This run uses the IHP SG13G2 PDK with a modified .lib file. The gates' delay, capacitance and power values were changed, so the results differ from those of the original IHP SG13G2. The other PDK files (.lef, .gds, wire RC) are unchanged.

$ cat src/rtl/if_fetch_ctrl.sv
// Instruction-fetch controller: single-outstanding req/gnt/rvalid fetch, IF/ID register, 1-entry skid.
// Optional stall counter output if_stall_cnt enabled by defining IF_STALL_CNT_EN.
module if_fetch_ctrl #(
   parameter int ADDR_W = 32,
   parameter int DATA_W = 32
) (
   input  logic              clk,
   input  logic              rst,
   input  logic [ADDR_W-1:0] pc_cur,
   output logic              pc_write,
   output logic              imem_req,
   output logic [ADDR_W-1:0] imem_addr,
   input  logic              imem_gnt,
   input  logic              imem_rvalid,
   input  logic [DATA_W-1:0] imem_rdata,
   input  logic              id_stall,
   input  logic              flush,
   output logic              ifid_valid,
   output logic [DATA_W-1:0] ifid_instr,
   output logic [ADDR_W-1:0] ifid_pc,
   output logic [ADDR_W-1:0] ifid_pc4
`ifdef IF_STALL_CNT_EN
   ,output logic [31:0]      if_stall_cnt
`endif
);

   typedef enum logic [1:0] {IDLE, REQ, WAIT} state_t;

   state_t            r_state;
   logic [ADDR_W-1:0] r_addr;
   logic [ADDR_W-1:0] r_tag_pc;
   logic              r_kill;
   logic              r_skid_vld;
   logic [DATA_W-1:0] r_skid_instr;
   logic [ADDR_W-1:0] r_skid_pc;
   logic              r_ifid_valid;
   logic [DATA_W-1:0] r_ifid_instr;
   logic [ADDR_W-1:0] r_ifid_pc;
   logic [ADDR_W-1:0] r_ifid_pc4;

   logic w_req;
   logic w_accept;
   logic w_deliver;
   logic w_to_skid;

   assign w_req     = ~rst & (r_state == REQ);
   assign w_accept  = (r_state == WAIT) & imem_rvalid;
   assign w_deliver = w_accept & ~r_kill & ~flush;
   // the skid is always empty while a transaction is outstanding
   assign w_to_skid = w_deliver & r_ifid_valid & id_stall;

   assign imem_req   = w_req;
   assign imem_addr  = r_addr;
   assign pc_write   = ~rst & ((w_req & imem_gnt & ~r_kill) | flush);
   assign ifid_valid = r_ifid_valid;
   assign ifid_instr = r_ifid_instr;
   assign ifid_pc    = r_ifid_pc;
   assign ifid_pc4   = r_ifid_pc4;

   always_ff @(posedge clk) begin
      if (rst) begin
         r_state      <= IDLE;
         r_addr       <= '0;
         r_tag_pc     <= '0;
         r_kill       <= 1'b0;
         r_skid_vld   <= 1'b0;
         r_skid_instr <= '0;
         r_skid_pc    <= '0;
         r_ifid_valid <= 1'b0;
         r_ifid_instr <= '0;
         r_ifid_pc    <= '0;
         r_ifid_pc4   <= '0;
      end else begin
         // a flush holds off REQ entry one cycle so addr latches the redirected PC
         case (r_state)
            IDLE: if (~r_skid_vld & ~flush) begin
               r_state <= REQ;
               r_addr  <= pc_cur;
            end
            REQ: if (imem_gnt) begin
               r_state  <= WAIT;
               r_tag_pc <= r_addr;
            end
            WAIT: if (imem_rvalid) begin
               if (w_to_skid | flush) r_state <= IDLE;
               else begin
                  r_state <= REQ;
                  r_addr  <= pc_cur;
               end
            end
            default: r_state <= IDLE;
         endcase

         if (flush & ((r_state == REQ) | ((r_state == WAIT) & ~imem_rvalid)))
            r_kill <= 1'b1;
         else if (w_accept)
            r_kill <= 1'b0;

         if (flush) begin
            r_ifid_valid <= 1'b0;
            r_skid_vld   <= 1'b0;
         end else if (r_skid_vld) begin
            if (~id_stall) begin
               r_ifid_valid <= 1'b1;
               r_ifid_instr <= r_skid_instr;
               r_ifid_pc    <= r_skid_pc;
               r_ifid_pc4   <= r_skid_pc + ADDR_W'(4);
               r_skid_vld   <= 1'b0;
            end
         end else if (w_deliver) begin
            if (w_to_skid) begin
               r_skid_vld   <= 1'b1;
               r_skid_instr <= imem_rdata;
               r_skid_pc    <= r_tag_pc;
            end else begin
               r_ifid_valid <= 1'b1;
               r_ifid_instr <= imem_rdata;
               r_ifid_pc    <= r_tag_pc;
               r_ifid_pc4   <= r_tag_pc + ADDR_W'(4);
            end
         end else if (~id_stall) begin
            r_ifid_valid <= 1'b0;
         end
      end
   end

`ifdef IF_STALL_CNT_EN
   logic [31:0] r_stall_cnt;
   logic [1:0]  w_inc;

   // fetch-wait and decode-hold cycles both count, so one cycle may add 2
   assign w_inc = 2'((r_state != IDLE) & ~w_accept) + 2'(r_ifid_valid & id_stall);
   assign if_stall_cnt = r_stall_cnt;

   always_ff @(posedge clk) begin
      if (rst)
         r_stall_cnt <= '0;
      else if (r_stall_cnt > 32'hFFFF_FFFF - 32'(w_inc))
         r_stall_cnt <= 32'hFFFF_FFFF;
      else
         r_stall_cnt <= r_stall_cnt + 32'(w_inc);
   end
`endif

endmodule
$ cat config.mk
export PLATFORM = ihp-sg13g2
export DESIGN_NAME = if_fetch_ctrl
export DESIGN_NICKNAME = d
export VERILOG_FILES = /design/src/rtl/if_fetch_ctrl.sv
export SDC_FILE = /design/constraint.sdc
export NUM_CORES = 1
export LEC_CHECK = 0
export BUFFER_PORTS_ARGS = -buffer_cell sg13g2_buf_1
export CAP_MARGIN = 25
export CORE_MARGIN = 18
export CORE_UTILIZATION = 49
export CTS_BUF_LIST = sg13g2_buf_16
export CTS_CLUSTER_DIAMETER = 200
export DETAILED_ROUTE_END_ITERATION = 12
export HOLD_SLACK_MARGIN = 0.03
export LIB_FILES = /design/modified/sg13g2_stdcell_typ_1p20V_25C.lib
export PLACE_DENSITY = 0.8
export SYNTH_ARGS = -nofsm -noshare
export SYNTH_HDL_FRONTEND = slang
export SYNTH_SLANG_ARGS = --single-unit
export TNS_END_PERCENT = 20
$ cat constraint.sdc
create_clock -name clk -period 2.7 [get_ports clk]
set_input_delay 0.27 -clock clk [delete_from_list [all_inputs] [get_ports clk]]
set_output_delay 0.27 -clock clk [all_outputs]
set_load 0.01 [all_outputs]
$ cat ihp-sg13g2_excerpts/config.mk
# Some lines of ihp-sg13g2/config.mk
# The design's config.mk overrides what is set with ?=.
export DONT_USE_CELLS += \
sg13g2_lgcp_1 \
sg13g2_sighold \
sg13g2_slgcp_1 \
sg13g2_dfrbp_2
export IO_PLACER_V ?= Metal2
export IO_PLACER_H ?= Metal3
export CORE_MARGIN ?= 17.5
export PLACE_DENSITY ?= 0.65
export MIN_ROUTING_LAYER    ?= Metal2
export MAX_ROUTING_LAYER    ?= Metal5
$ cat ihp-sg13g2_excerpts/tech.lef
# Some lines of ihp-sg13g2/lef/sg13g2_tech.lef
LAYER Metal1
  TYPE ROUTING ;
  DIRECTION HORIZONTAL ;
  PITCH 0.42 ;
  WIDTH 0.16 ;
END Metal1
LAYER Metal2
  TYPE ROUTING ;
  DIRECTION VERTICAL ;
  PITCH 0.48 ;
  WIDTH 0.20 ;
END Metal2
LAYER Metal3
  TYPE ROUTING ;
  DIRECTION HORIZONTAL ;
  PITCH 0.42 ;
  WIDTH 0.20 ;
END Metal3
LAYER Metal4
  TYPE ROUTING ;
  DIRECTION VERTICAL ;
  PITCH 0.48 ;
  WIDTH 0.20 ;
END Metal4
LAYER Metal5
  TYPE ROUTING ;
  DIRECTION HORIZONTAL ;
  PITCH 0.42 ;
  WIDTH 0.20 ;
END Metal5
# Some lines of ihp-sg13g2/lef/sg13g2_stdcell.lef
SITE CoreSite
  CLASS CORE ;
  SIZE 0.48 BY 3.78 ;
END CoreSite
$ cat ihp-sg13g2_excerpts/setRC.tcl
# Some lines of ihp-sg13g2/setRC.tcl
# Resistance in kohm and capacitance in pF, per um of wire. Final timing uses extracted values instead.
set_layer_rc -layer Metal2 -resistance 2.53519E-03 -capacitance 1.69121E-04
set_layer_rc -layer Metal3 -resistance 1.54329E-03 -capacitance 1.82832E-04
set_layer_rc -layer Metal4 -resistance 6.31424E-04 -capacitance 1.66454E-04
set_layer_rc -layer Metal5 -resistance 6.84051E-04 -capacitance 8.57431E-05
set_wire_rc -signal -resistance 2.07259E-03 -capacitance 1.73072E-04
set_wire_rc -clock -resistance 2.48603E-03 -capacitance 1.44812E-04
$ cat ihp-sg13g2_excerpts/modified/cells.lib
/* Modified .lib (not the original IHP SG13G2 values) */
/* An excerpt, not the whole library; the values are the modified ones that the flow read. Cells:
   for some kinds of gate, the type with the most total area after synthesis (run 1). It also covers
   part of the worst setup path after synthesis (run 1). Some of that path's arcs have their delay
   table, with only the index points near the path's slews and loads. Where several tables fit an
   arc's edges, the slowest sets its delay; tables that set no delay on this path are left out.
   Further tables are examples, with their first few index points only. Other cells, attributes and
   tables are omitted. */
/* /design/modified/sg13g2_stdcell_typ_1p20V_25C.lib (modified) */
library (sg13g2_stdcell_typ_1p20V_25C) {
  delay_model : table_lookup;
  capacitive_load_unit (1,pf);
  leakage_power_unit : "1pW";
  time_unit : "1ns";
  voltage_unit : "1V";
  nom_voltage : 1.2;
  power_lut_template (POWER_7x7ds1) {
    variable_1 : input_transition_time;
    variable_2 : total_output_net_capacitance;
  }
  lu_table_template (TIMING_DELAY_7x7ds1) {
    variable_1 : input_net_transition;
    variable_2 : total_output_net_capacitance;
  }
  power_lut_template (passive_POWER_7x1ds1) {
    variable_1 : input_transition_time;
  }
  cell (sg13g2_a21oi_1) {
    area : 9.072;
    cell_leakage_power : 50.3699;
    pin (Y) {
      direction : "output";
      function : "!((A1*A2)+B1)";
      timing () {
        related_pin : "A1";
        timing_sense : negative_unate;
        timing_type : combinational;
        cell_rise (TIMING_DELAY_7x7ds1) {
          index_1 ("0.0186, 0.0966");
          index_2 ("0.001, 0.0234");
          values ( \
            "0.0816237, 0.310943", \
            "0.126407, 0.367422" \
          );
        }
      }
      internal_power () {
        related_pin : "B1";
        rise_power (POWER_7x7ds1) {
          index_1 ("0.0186, 0.0966");
          index_2 ("0.001, 0.0234");
          values ( \
            "0.0029985, 0.00359676", \
            "0.00291902, 0.00326401" \
          );
        }
      }
    }
    pin (A1) {
      direction : "input";
      capacitance : 0.00337559;
    }
    pin (A2) {
      direction : "input";
      capacitance : 0.00341543;
    }
    pin (B1) {
      direction : "input";
      capacitance : 0.00322368;
    }
  }
  cell (sg13g2_and2_1) {
    area : 9.072;
    cell_leakage_power : 90.8226;
    pin (X) {
      direction : "output";
      function : "(A*B)";
      timing () {
        related_pin : "A";
        timing_sense : positive_unate;
        timing_type : combinational;
        cell_rise (TIMING_DELAY_7x7ds1) {
          index_1 ("0.0186, 0.0966, 0.174");
          index_2 ("0.001, 0.0234, 0.039");
          values ( \
            "0.0948054, 0.193167, 0.255663", \
            "0.140837, 0.24059, 0.302977", \
            "0.171044, 0.271979, 0.334689" \
          );
        }
      }
    }
    pin (A) {
      direction : "input";
      capacitance : 0.0031782;
    }
    pin (B) {
      direction : "input";
      capacitance : 0.00317015;
    }
  }
  cell (sg13g2_buf_1) {
    area : 7.2576;
    cell_leakage_power : 77.2219;
    pin (X) {
      direction : "output";
      function : "A";
    }
    pin (A) {
      direction : "input";
      capacitance : 0.00242183;
    }
  }
  cell (sg13g2_buf_2) {
    area : 9.072;
    pin (X) {
      direction : "output";
      function : "A";
      timing () {
        related_pin : "A";
        timing_sense : positive_unate;
        timing_type : combinational;
        cell_rise (TIMING_DELAY_7x7ds1) {
          index_1 ("0.0186, 0.0966");
          index_2 ("0.001, 0.0468, 0.078");
          values ( \
            "0.0756922, 0.170373, 0.229455", \
            "0.126236, 0.222376, 0.281394" \
          );
        }
      }
    }
    pin (A) {
      direction : "input";
      capacitance : 0.00280261;
    }
  }
  cell (sg13g2_dfrbpq_1) {
    area : 48.9888;
    cell_leakage_power : 454.359;
    pin (Q) {
      direction : "output";
      function : "IQ";
      timing () {
        related_pin : "CLK";
        timing_sense : non_unate;
        timing_type : rising_edge;
        cell_rise (TIMING_DELAY_7x7ds1) {
          index_1 ("0.0186, 0.0966");
          index_2 ("0.001, 0.0234");
          values ( \
            "0.211021, 0.299101", \
            "0.261742, 0.350598" \
          );
        }
      }
    }
    pin (CLK) {
      direction : "input";
      capacitance : 0.00274198;
      internal_power () {
        rise_power (passive_POWER_7x1ds1) {
          index_1 ("0.0186, 0.0966");
          values ( \
            "0.0132562, 0.0127926" \
          );
        }
      }
    }
    pin (D) {
      direction : "input";
      capacitance : 0.00140542;
    }
    pin (RESET_B) {
      direction : "input";
      capacitance : 0.00503579;
    }
    ff (IQ,IQN) {
      clear : "RESET_B'";
      clocked_on : "CLK";
      next_state : "D";
    }
  }
  cell (sg13g2_inv_1) {
    area : 5.4432;
    cell_leakage_power : 44.1022;
    pin (Y) {
      direction : "output";
      function : "!(A)";
      timing () {
        related_pin : "A";
        timing_sense : negative_unate;
        timing_type : combinational;
        cell_rise (TIMING_DELAY_7x7ds1) {
          index_1 ("0.0186, 0.0966");
          index_2 ("0.001, 0.0234");
          values ( \
            "0.0255002, 0.105272", \
            "0.0493934, 0.15795" \
          );
        }
      }
    }
    pin (A) {
      direction : "input";
      capacitance : 0.00401443;
    }
  }
  cell (sg13g2_mux2_1) {
    area : 18.144;
    cell_leakage_power : 125.633;
    pin (X) {
      direction : "output";
      function : "(!S*A0)+(S*A1)";
      timing () {
        related_pin : "S";
        timing_sense : negative_unate;
        timing_type : combinational;
        when : "(A0 * !A1)";
        cell_fall (TIMING_DELAY_7x7ds1) {
          index_1 ("0.174, 0.3294");
          index_2 ("0.001, 0.0234, 0.039");
          values ( \
            "0.258976, 0.347265, 0.396038", \
            "0.299868, 0.388282, 0.436922" \
          );
        }
      }
    }
    pin (A0) {
      direction : "input";
      capacitance : 0.00291958;
    }
    pin (A1) {
      direction : "input";
      capacitance : 0.00302884;
    }
    pin (S) {
      direction : "input";
      capacitance : 0.00530283;
    }
  }
  cell (sg13g2_nand2_1) {
    area : 7.2576;
    cell_leakage_power : 37.373;
    pin (Y) {
      direction : "output";
      function : "!(A*B)";
      internal_power () {
        related_pin : "B";
        rise_power (POWER_7x7ds1) {
          index_1 ("0.0186, 0.0966, 0.174");
          index_2 ("0.001, 0.0234, 0.039");
          values ( \
            "0.00333758, 0.00359002, 0.00354779", \
            "0.00307656, 0.0033571, 0.003366", \
            "0.00327562, 0.00325159, 0.00331508" \
          );
        }
      }
    }
    pin (A) {
      direction : "input";
      capacitance : 0.00282821;
    }
    pin (B) {
      direction : "input";
      capacitance : 0.00291856;
    }
  }
  cell (sg13g2_nand3_1) {
    area : 9.072;
    pin (Y) {
      direction : "output";
      function : "!(A*B*C)";
      timing () {
        related_pin : "C";
        timing_sense : negative_unate;
        timing_type : combinational;
        cell_fall (TIMING_DELAY_7x7ds1) {
          index_1 ("0.0186, 0.0966, 0.174, 0.3294");
          index_2 ("0.001, 0.0234");
          values ( \
            "0.0748679, 0.252192", \
            "0.10859, 0.29313", \
            "0.130855, 0.32774", \
            "0.161456, 0.387012" \
          );
        }
      }
    }
    pin (A) {
      direction : "input";
      capacitance : 0.00282217;
    }
    pin (B) {
      direction : "input";
      capacitance : 0.0029493;
    }
    pin (C) {
      direction : "input";
      capacitance : 0.00291959;
    }
  }
  cell (sg13g2_nor2_1) {
    area : 7.2576;
    cell_leakage_power : 39.8033;
    pin (Y) {
      direction : "output";
      function : "!(A+B)";
    }
    pin (A) {
      direction : "input";
      capacitance : 0.00410492;
    }
    pin (B) {
      direction : "input";
      capacitance : 0.00394073;
    }
  }
  cell (sg13g2_nor4_1) {
    area : 10.8864;
    pin (Y) {
      direction : "output";
      function : "!(A+B+C+D)";
      timing () {
        related_pin : "A";
        timing_sense : negative_unate;
        timing_type : combinational;
        cell_rise (TIMING_DELAY_7x7ds1) {
          index_1 ("0.0966, 0.174, 0.3294");
          index_2 ("0.001, 0.0234");
          values ( \
            "0.160924, 0.465887", \
            "0.180134, 0.487899", \
            "0.206363, 0.52686" \
          );
        }
      }
    }
    pin (A) {
      direction : "input";
      capacitance : 0.00403211;
    }
    pin (B) {
      direction : "input";
      capacitance : 0.00405405;
    }
    pin (C) {
      direction : "input";
      capacitance : 0.00401265;
    }
    pin (D) {
      direction : "input";
      capacitance : 0.003824;
    }
  }
  cell (sg13g2_o21ai_1) {
    area : 9.072;
    cell_leakage_power : 77.2504;
    pin (Y) {
      direction : "output";
      function : "!((A1+A2)*B1)";
      timing () {
        related_pin : "B1";
        timing_sense : negative_unate;
        timing_type : combinational;
        when : "(!A1 * A2)";
        cell_rise (TIMING_DELAY_7x7ds1) {
          index_1 ("0.0186, 0.0966, 0.174");
          index_2 ("0.001, 0.0234");
          values ( \
            "0.0306672, 0.12152", \
            "0.0584906, 0.17229", \
            "0.0731394, 0.214636" \
          );
        }
      }
    }
    pin (A1) {
      direction : "input";
      capacitance : 0.00323669;
    }
    pin (A2) {
      direction : "input";
      capacitance : 0.00320698;
    }
    pin (B1) {
      direction : "input";
      capacitance : 0.00308124;
    }
  }
  cell (sg13g2_or2_1) {
    area : 9.072;
    cell_leakage_power : 96.5118;
    pin (X) {
      direction : "output";
      function : "(A+B)";
      timing () {
        related_pin : "A";
        timing_sense : positive_unate;
        timing_type : combinational;
        cell_rise (TIMING_DELAY_7x7ds1) {
          index_1 ("0.0186, 0.0966");
          index_2 ("0.001, 0.0234");
          values ( \
            "0.0884957, 0.192075", \
            "0.146843, 0.251244" \
          );
        }
      }
    }
    pin (A) {
      direction : "input";
      capacitance : 0.00283906;
    }
    pin (B) {
      direction : "input";
      capacitance : 0.00264169;
    }
  }
  cell (sg13g2_tiehi) {
    area : 7.2576;
    cell_leakage_power : 49.9368;
    pin (L_HI) {
      direction : "output";
      function : "1";
    }
  }
  cell (sg13g2_xnor2_1) {
    area : 14.5152;
    cell_leakage_power : 126.599;
    pin (Y) {
      direction : "output";
      function : "!(A^B)";
      timing () {
        related_pin : "A";
        timing_sense : non_unate;
        timing_type : combinational;
        cell_rise (TIMING_DELAY_7x7ds1) {
          index_1 ("0.0186, 0.0966, 0.174");
          index_2 ("0.001, 0.0234, 0.039");
          values ( \
            "0.0587478, 0.201328, 0.298455", \
            "0.0884928, 0.23607, 0.333589", \
            "0.106971, 0.266076, 0.364438" \
          );
        }
      }
    }
    pin (A) {
      direction : "input";
      capacitance : 0.00584666;
    }
    pin (B) {
      direction : "input";
      capacitance : 0.00529184;
    }
  }
}
The following results are with the modified .lib, not the original.
# The excerpt's cells in the synthesized netlist (run 1)

Cells by type:

| cell type                     | number | area (µm²) |
|---|---|---|
| dfrbpq_1                      | 227    | 11120.5 |
| nand2_1                       | 300    | 2177.3 |
| a21oi_1                       | 151    | 1369.9 |
| mux2_1                        | 63     | 1143.1 |
| nor2_1                        | 135    | 979.8 |
| buf_1                         | 64     | 464.5 |
| nand3_1                       | 40     | 362.9 |
| o21ai_1                       | 32     | 290.3 |
| buf_2                         | 31     | 281.2 |
| and2_1                        | 13     | 117.9 |
| xnor2_1                       | 6      | 87.1 |
| nor4_1                        | 5      | 54.4 |
| or2_1                         | 4      | 36.3 |
| inv_1                         | 3      | 16.3 |
| tiehi                         | 1      | 7.3 |
| types not in the excerpt (18) | 151    | 1605.7 |
| total                         | 1226   | 20114.4 |

# Slew, load and delay along the worst setup path after synthesis (run 1)

Ideal clock, no wire load.

Path kind: reg2reg
Launch clock arrival: 0.0000 ns

Arcs:

| cell type | pins     | edge in and out | input transition (ns) | fanout | output load (pF) | cell delay (ns) | arrival at the output (ns) |
|---|---|---|---|---|---|---|---|
| dfrbpq_1  | CLK to Q | rise to rise    | 0.0000                | 2      | 0.0147           | 0.2526          | 0.2526 |
| buf_8     | A to X   | rise to rise    | 0.0940                | 10     | 0.0381           | 0.1446          | 0.3972 |
| buf_8     | A to X   | rise to rise    | 0.0478                | 10     | 0.0335           | 0.1118          | 0.5090 |
| buf_4     | A to X   | rise to rise    | 0.0423                | 10     | 0.0373           | 0.1530          | 0.6620 |
| buf_2     | A to X   | rise to rise    | 0.0733                | 10     | 0.0392           | 0.1908          | 0.8529 |
| nand3_1   | C to Y   | rise to fall    | 0.1213                | 1      | 0.0030           | 0.1325          | 0.9854 |
| o21ai_1   | B1 to Y  | fall to rise    | 0.0755                | 3      | 0.0092           | 0.0901          | 1.0755 |
| nand3_1   | C to Y   | rise to fall    | 0.1514                | 2      | 0.0082           | 0.1867          | 1.2621 |
| nor4_1    | A to Y   | fall to rise    | 0.1384                | 1      | 0.0054           | 0.2308          | 1.4930 |
| mux2_1    | S to X   | rise to fall    | 0.1804                | 1      | 0.0030           | 0.2686          | 1.7616 |
| o21ai_1   | A2 to Y  | fall to rise    | 0.0540                | 1      | 0.0014           | 0.0874          | 1.8490 |

Data arrival time: 1.8490 ns
Data required time: 2.5236 ns
Path slack: 0.6746 ns

The following results are with the modified .lib, not the original.
==> run summary, run 1 <==
===========================================================================
Post-synthesis sequential element count                                 227
Worst Hold Path Cells                                                     3
Clk Latency, worst-skew pair                                         370 ps
Antenna Diode Count                                                       0
Clk sinks                                                               227
Die Area                                                         56900 um^2
Data required time of the critical path                             2910 ps
Post-Syn Area per Cell                                            16.4 um^2
Detail Placement HPWL                                               33.3 mm
Most Frequent Cell on Critical Path                            sg13g2_buf_1
Post-synth top cells                                           300 x sg13g2_nand2_1, 227 x sg13g2_dfrbpq_1, 151 x sg13g2_a21oi_1
Number of max-slew violations in the final report                         0
Placer's final routability congestion estimate                        0.544
Unique masters post-synth                                                33
Most frequent cell after synthesis                             sg13g2_nand2_1
First-pass GRT wire length                                          65.4 mm
Critical R2R Capture                                           ifid_pc4[26]
Hold_buf cts                                                              0
Seq. cell area                                                   11100 um^2
Number of nets in the final layout                                     1814
Worst Setup Start Kind                                                 flop
Fraction of layout cells with a size suffix above 1                   3.84%
Number of vias in the routed layout                                    9542
Number of max-cap violations                                              0
Total power density per cell area                               391 nW/um^2
Via count of the first global-routing pass                            10.0k
Quantity of I/O buffers inserted on ports                               200
Mapped cell area                                                 20100 um^2
Unrepaired setup endpoints after global routing                          no
Timing-limited maximum frequency                                    408 MHz
GRT Residual Overflow                                                     0
Final hold violation count                                                0
Violation count after the first detailed-routing iteration              543
Clock Path Buffers                                                        3
Data arrival, critical path                                         2660 ps
Dominant register cell in the synthesized netlist              sg13g2_dfrbpq_1
Final setup vio count                                                     0
Area of combinational cells with multiple inputs                  8100 um^2
Number of routed nets with antenna violations                             0
Critical hold path startpoint                                     pc_cur[9]
Post-CTS Setup Bufs                                                       0
Cells resized by post-CTS repair                                          0
Area share of the largest cell type after synthesis                   55.3%
Final TNS setup                                                        0 ps
Yosys top cell by area                                         sg13g2_dfrbpq_1
Detailed Routing Iterations Pass 1                                        4
Worst Setup Path Type                                          flop to flop
Synth Instances                                                        1226
Vias per Instance                                                      5.47
Detailed-route DRC error count                                            0
Pin count of the biggest net entering global routing                      9
Cell breakdown of the critical path                            buf_1, nor2b_1, nand4_1, a21o_1, buf_2, buf_1, or2_1, mux2_1, nand2_1
CP startpoint                                                    r_skid_vld
Reg clk slew, reported paths                                          30 ps
Number of rows created at floorplan                                      53
Slew Limit Headroom                                                   83.2%
Post-DR wirelength/cell                                             23.7 um
Reg-to-reg slack, setup                                              250 ps
Time the final worst path needs with I/O delays and setup           2450 ps
Share of the clock period used by the worst path                      90.7%
Area delta synth->final                                               26.4%
Leakage power of the design                                          874 nW
Total CTS buffers                                                        38
Post-route total power                                              9.94 mW
Synth warnings                                                            1
Total length of routed wires                                        41.3 mm
Number of max-fanout violations in the final report                       0
Share of synthesized area occupied by flip-flops and latches          55.3%
Cell with the largest stage delay on the worst path            sg13g2_a21o_1
Crit end category                                                      flop
Reg-to-reg critical path startpoint                              r_skid_vld
Effective utilization at floorplan                                    49.7%
X dimension of the die                                               239 um
Clk root buf                                                   sg13g2_buf_16
Clock skew                                                          9.44 ps
Core area                                                        40500 um^2
Endpoint of the worst hold-timing path                         imem_addr[9]
Global router's overall resource usage                                9.52%
Result of the run                                              complete, no violations
Fill cell count                                                        2095
Top post-synthesis cells by area                               sg13g2_dfrbpq_1 55%, sg13g2_nand2_1 11%, sg13g2_a21oi_1 6.8%
Taps Inserted                                                             0
Worst hold slack                                                     163 ps
Hold crit path type                                            input pin to flop
I/O pin total                                                           201
TritonCTS clock tree                                                   done
Count of cells along the worst register-to-register path                  9
Peak supply drop                                                    10.7 mV
H-tree Lvls                                                               3
Actual transition at the worst max-transition pin                    421 ps
Worst Path Max Fanout                                                     8
Initial antenna violation count                                           0
CP peak stage delay                                                  500 ps
Height of the die                                                    239 um
===========================================================================
## cell families (layout without fill, tap and decap cells)
kind of cell           count (synthesis)  in the layout  share of synthesized area (%)
AO/OA/AOI/OAI                        192            192                           8.85
flip-flops                           227            227                           55.3
AND/OR/NAND/NOR                      626            626                           24.9
multiplexers                          63             63                           5.68
XOR/XNOR                              12             12                          0.866
other                                  1            227                         0.0361
buffers and inverters                105            399                           4.43
## worst max path at each step
stage / to / slack (ps) / cells after the start
finish: ifid_pc4[26] / 250 / 9
global route: ifid_pc4[23] / 70 / 10
CTS: ifid_pc4[23] / 220 / 9
detailed placement: ifid_pc4[23] / 250 / 9
global placement: ifid_pc4[25] / 300 / 9
floorplan: ifid_pc4[31] / 670 / 10
## power breakdown
part	internal, mW	total, mW	switching [mW]
Combinational	0.117	0.290	0.173
Clock	3.04	4.11	1.06
Sequential	5.52	5.55	0.0251
Total	8.68	9.94	1.26
## cells in the final DEF, fill, tap and decap left out, types with 3 or more instances in the layout
cell / count
sg13g2_a21o_1: 6
sg13g2_a21oi_1: 151
sg13g2_and2_1: 13
sg13g2_and3_1: 4
sg13g2_buf_1: 333
sg13g2_buf_16: 41
sg13g2_buf_2: 14
sg13g2_buf_4: 4
sg13g2_buf_8: 3
sg13g2_dfrbpq_1: 227
sg13g2_inv_1: 3
sg13g2_mux2_1: 63
sg13g2_nand2_1: 300
sg13g2_nand2b_1: 12
sg13g2_nand3_1: 40
sg13g2_nand3b_1: 6
sg13g2_nand4_1: 10
sg13g2_nor2_1: 135
sg13g2_nor2b_1: 13
sg13g2_nor3_1: 76
sg13g2_nor4_1: 5
sg13g2_o21ai_1: 32
sg13g2_or2_1: 4
sg13g2_tiehi: 227
sg13g2_xnor2_1: 6
sg13g2_xor2_1: 6
## sequential cells by signal, summed over array words and instances, names as in the netlist
register / cells
ifid_valid: 1
r_kill: 1
ifid_pc4: 30
ifid_pc: 32
r_skid_instr: 32
ifid_instr: 32
imem_addr: 32
r_state: 2
r_skid_pc: 32
r_tag_pc: 32
r_skid_vld: 1
## stage by stage
step / cells / area, um^2 / setup slack [ps] / utilization (%)
6_report: 1746 / 25400 / 250 / 62.8
5_1_grt: 1746 / 25400 / 73.6 / 62.8
4_1_cts: 1744 / 25400 / 219 / 62.8
3_5_place_dp: 1702 / 23500 / 250 / 58.1
3_3_place_gp: 1700 / 23500 / 303 / 58.1
2_1_floorplan: 1452 / 21800 / 675 / -
## layout make-up
cell class / count / area share [%]
clock buffer: 41 / 7.32
clock inverter: 1 / 0.0428
sequential: 227 / 43.7
tie: 227 / 6.48
multi-input combinational: 893 / 31.8
timing repair buffer: 354 / 10.5
inverter: 3 / 0.0642
## worst max-delay path: cells and delay by family (launching register included)
family          cells  cell delay [ps]
mux                 1              160
buf+inv             3              680
simple gates        4              680
compound gates      1              500
flops               1              260
## layer usage
metal   share of wire, %  global-route usage [%]  wire (um)  vias up
Metal2                51                    22.6      21000     4317
Metal3                47                    15.9      19400      145
Metal4               2.3                   0.296        941        2
Metal5            0.0097                       0          4        -
Metal1                 -                       -          -     5078
(Power assumes the default switching activity.)
==> run 2, diff against run 1 <==
--- a/config.mk
+++ b/config.mk
@@ -8,13 +8,13 @@
 export BUFFER_PORTS_ARGS = -buffer_cell sg13g2_buf_1
 export CAP_MARGIN = 25
 export CORE_MARGIN = 18
-export CORE_UTILIZATION = 49
+export CORE_UTILIZATION = 40
 export CTS_BUF_LIST = sg13g2_buf_16
 export CTS_CLUSTER_DIAMETER = 200
 export DETAILED_ROUTE_END_ITERATION = 12
 export HOLD_SLACK_MARGIN = 0.03
 export LIB_FILES = /design/modified/sg13g2_stdcell_typ_1p20V_25C.lib
-export PLACE_DENSITY = 0.8
+export PLACE_DENSITY = 0.68
 export SYNTH_ARGS = -nofsm -noshare
 export SYNTH_HDL_FRONTEND = slang
 export SYNTH_SLANG_ARGS = --single-unit
The following results are with the modified .lib, not the original.
==> run 2 against run 1 <==
Compared with the run above: global-route usage is 1.4 points lower; highest routed layer unchanged; sequential share of layout area up 0.12 points; sequential cell count is the same; total power rose by 0.15%; combinational power hardly changed; clock skew is 0.91 ps lower; first-iteration DRC count fell by 15%; utilization is 12 points lower; cell count decreased by 0.29%.
==> run summary, run 2 (synthesized netlist as in run 1, its figures left out) <==
=========================================================================
Die Area                                                       67700 um^2   was 56900 um^2
Worst Path Max Fanout                                                   7   was 8
Post-CTS Setup Bufs                                                     0   unchanged
Actual transition at the worst max-transition pin                  439 ps   was 421 ps
Core area                                                      49900 um^2   was 40500 um^2
TritonCTS clock tree                                                 done   unchanged
Post-DR wirelength/cell                                           24.2 um   was 23.7 um
Instance area at placement                                     23500 um^2   about the same
Dpl ws                                                             246 ps   was 250 ps
Via count of the first global-routing pass                           9910   was 10.0k
Vias per Instance                                                    5.41   was 5.47
Placer's final routability congestion estimate                      0.551   was 0.544
Clk Latency, worst-skew pair                                       370 ps   about the same
Total CTS buffers                                                      38   unchanged
Detailed Routing Iterations Pass 1                                      4   unchanged
Detailed-route DRC error count                                          0   unchanged
Effective utilization at floorplan                                  40.3%   was 49.7%
First-pass GRT wire length                                        66.0 mm   was 65.4 mm
Violation count after the first detailed-routing iteration            463   was 543
Final TNS setup                                                      0 ps   unchanged
Global router's overall resource usage                              8.14%   was 9.52%
Total non-filler cell area in the finished layout              25400 um^2   about the same
Clock skew                                                        8.53 ps   was 9.44 ps
Hold crit path type                                          input pin to flop   unchanged
Worst Slack Setup Final                                            190 ps   was 250 ps
Quantity of I/O buffers inserted on ports                             200   unchanged
Peak supply drop                                                  21.7 mV   was 10.7 mV
Crit end category                                                    flop   unchanged
Slew Limit Headroom                                                 82.5%   was 83.2%
Number of rows created at floorplan                                    59   was 53
Clk root buf                                                 sg13g2_buf_16   unchanged
Share of the clock period used by the worst path                    92.9%   was 90.7%
Antenna Diode Count                                                     0   unchanged
Area delta synth->final                                             26.1%   was 26.4%
Clock Path Buffers                                                      3   unchanged
Height of the die                                                  260 um   was 239 um
Number of routed nets with antenna violations                           0   unchanged
Number of max-fanout violations in the final report                     0   unchanged
Most common cell after layout, fill and taps aside           sg13g2_buf_1   unchanged
Count of cells along the worst register-to-register path                8   was 9
Final setup vio count                                                   0   unchanged
Clk sinks                                                             227   unchanged
Hold_buf cts                                                            0   unchanged
Number of max-slew violations in the final report                       0   unchanged
Post-route total power                                            9.96 mW   was 9.94 mW
Unrepaired setup endpoints after global routing                        no   unchanged
Worst Setup Start Kind                                               flop   unchanged
H-tree Lvls                                                             3   unchanged
Data arrival, critical path                                       2700 ps   was 2660 ps
Total length of routed wires                                      42.2 mm   was 41.3 mm
Detail Placement HPWL                                             34.0 mm   was 33.3 mm
Leakage power of the design                                       1360 nW   was 874 nW
Timing-limited maximum frequency                                  398 MHz   was 408 MHz
Fraction of layout cells with a size suffix above 1                 3.79%   was 3.84%
Initial antenna violation count                                         0   unchanged
Number of max-cap violations                                            0   unchanged
Number of vias in the routed layout                                  9423   was 9542
Taps Inserted                                                           0   unchanged
Number of nets in the final layout                                   1809   was 1814
Core utilization of the finished layout                             50.8%   was 62.8%
GRT Residual Overflow                                                   0   unchanged
Result of the run                                            complete, no violations   unchanged
Time the final worst path needs with I/O delays and setup         2510 ps   was 2450 ps
Pin count of the biggest net entering global routing                    9   unchanged
Data required time of the critical path                           2890 ps   was 2910 ps
Worst Setup Path Type                                        flop to flop   unchanged
Final hold violation count                                              0   unchanged
Worst Hold Path Cells                                                   3   unchanged
I/O pin total                                                         201   unchanged
Total power density per cell area                             393 nW/um^2   was 391 nW/um^2
Cells resized by post-CTS repair                                        0   unchanged
X dimension of the die                                             260 um   was 239 um
Reg clk slew, reported paths                                        30 ps   about the same
Most frequent cells in the layout                            329 x sg13g2_buf_1, 300 x sg13g2_nand2_1, 227 x sg13g2_dfrbpq_1, 227 x sg13g2_tiehi, 151 x sg13g2_a21oi_1   was 333 x sg13g2_buf_1, 300 x sg13g2_nand2_1, 227 x sg13g2_dfrbpq_1, 227 x sg13g2_tiehi, 151 x sg13g2_a21oi_1
=========================================================================
-- run 2: changes by cell type in the layout (fill, tap and decap cells not counted) --
cell and delta:
sg13g2_buf_2 +1, sg13g2_buf_1 -4, sg13g2_buf_8 -2
-- run 2: final cells by class --
| type | count | area, um^2 |
|---|---|---|
| Inverter | 3 | 16.3 |
| Sequential cell | 227 | 11100 |
| Fill cell | 2941 | 24500 |
| Tie cell | 227 | 1650 |
| Clock buffer | 41 | 1860 |
| Timing Repair Buffer | 349 | 2610 |
| Multi-Input combinational cell | 893 | 8100 |
| Clock inverter | 1 | 10.9 |
-- run 2: path summary, 6_finish.rpt --
kind,from,to,slack (ps)
setup reg to reg,r_skid_vld,ifid_pc4[23],190
hold / removal,pc_cur[16],imem_addr[16],170
hold reg to reg,ifid_pc4[13],ifid_pc4[13],400
setup / recovery,r_skid_vld,ifid_pc4[23],190
-- run 2: layer usage --
metal	vias up	global-route usage [%]	wire length, um
Metal1	5078	-	-
Metal5	-	0	12
Metal4	2	0	488
Metal2	4261	19.0	21400
Metal3	82	14.0	20300
-- run 2: through the flow --
stage,hold slack [ps],instances
after floorplan,399,1452
after global placement,375,1698
after detailed placement,384,1699
after CTS,121,1741
after global routing,123,1741
final,169,1741
-- run 2: power by group --
part | internal [mW] | switching (mW)
Clock | 3.04 | 1.08
Combinational | 0.116 | 0.173
Sequential | 5.52 | 0.0257
Total | 8.68 | 1.28
-- run 2: worst max-delay path: stages, from the launching register on --
cell and delay [ps]:
sg13g2_dfrbpq_1 280, sg13g2_buf_2 190, sg13g2_buf_1 250, sg13g2_nand4_1 210, sg13g2_o21ai_1 130, sg13g2_nand4_1 440
sg13g2_nor4_2 450, sg13g2_mux2_1 330, sg13g2_o21ai_1 50
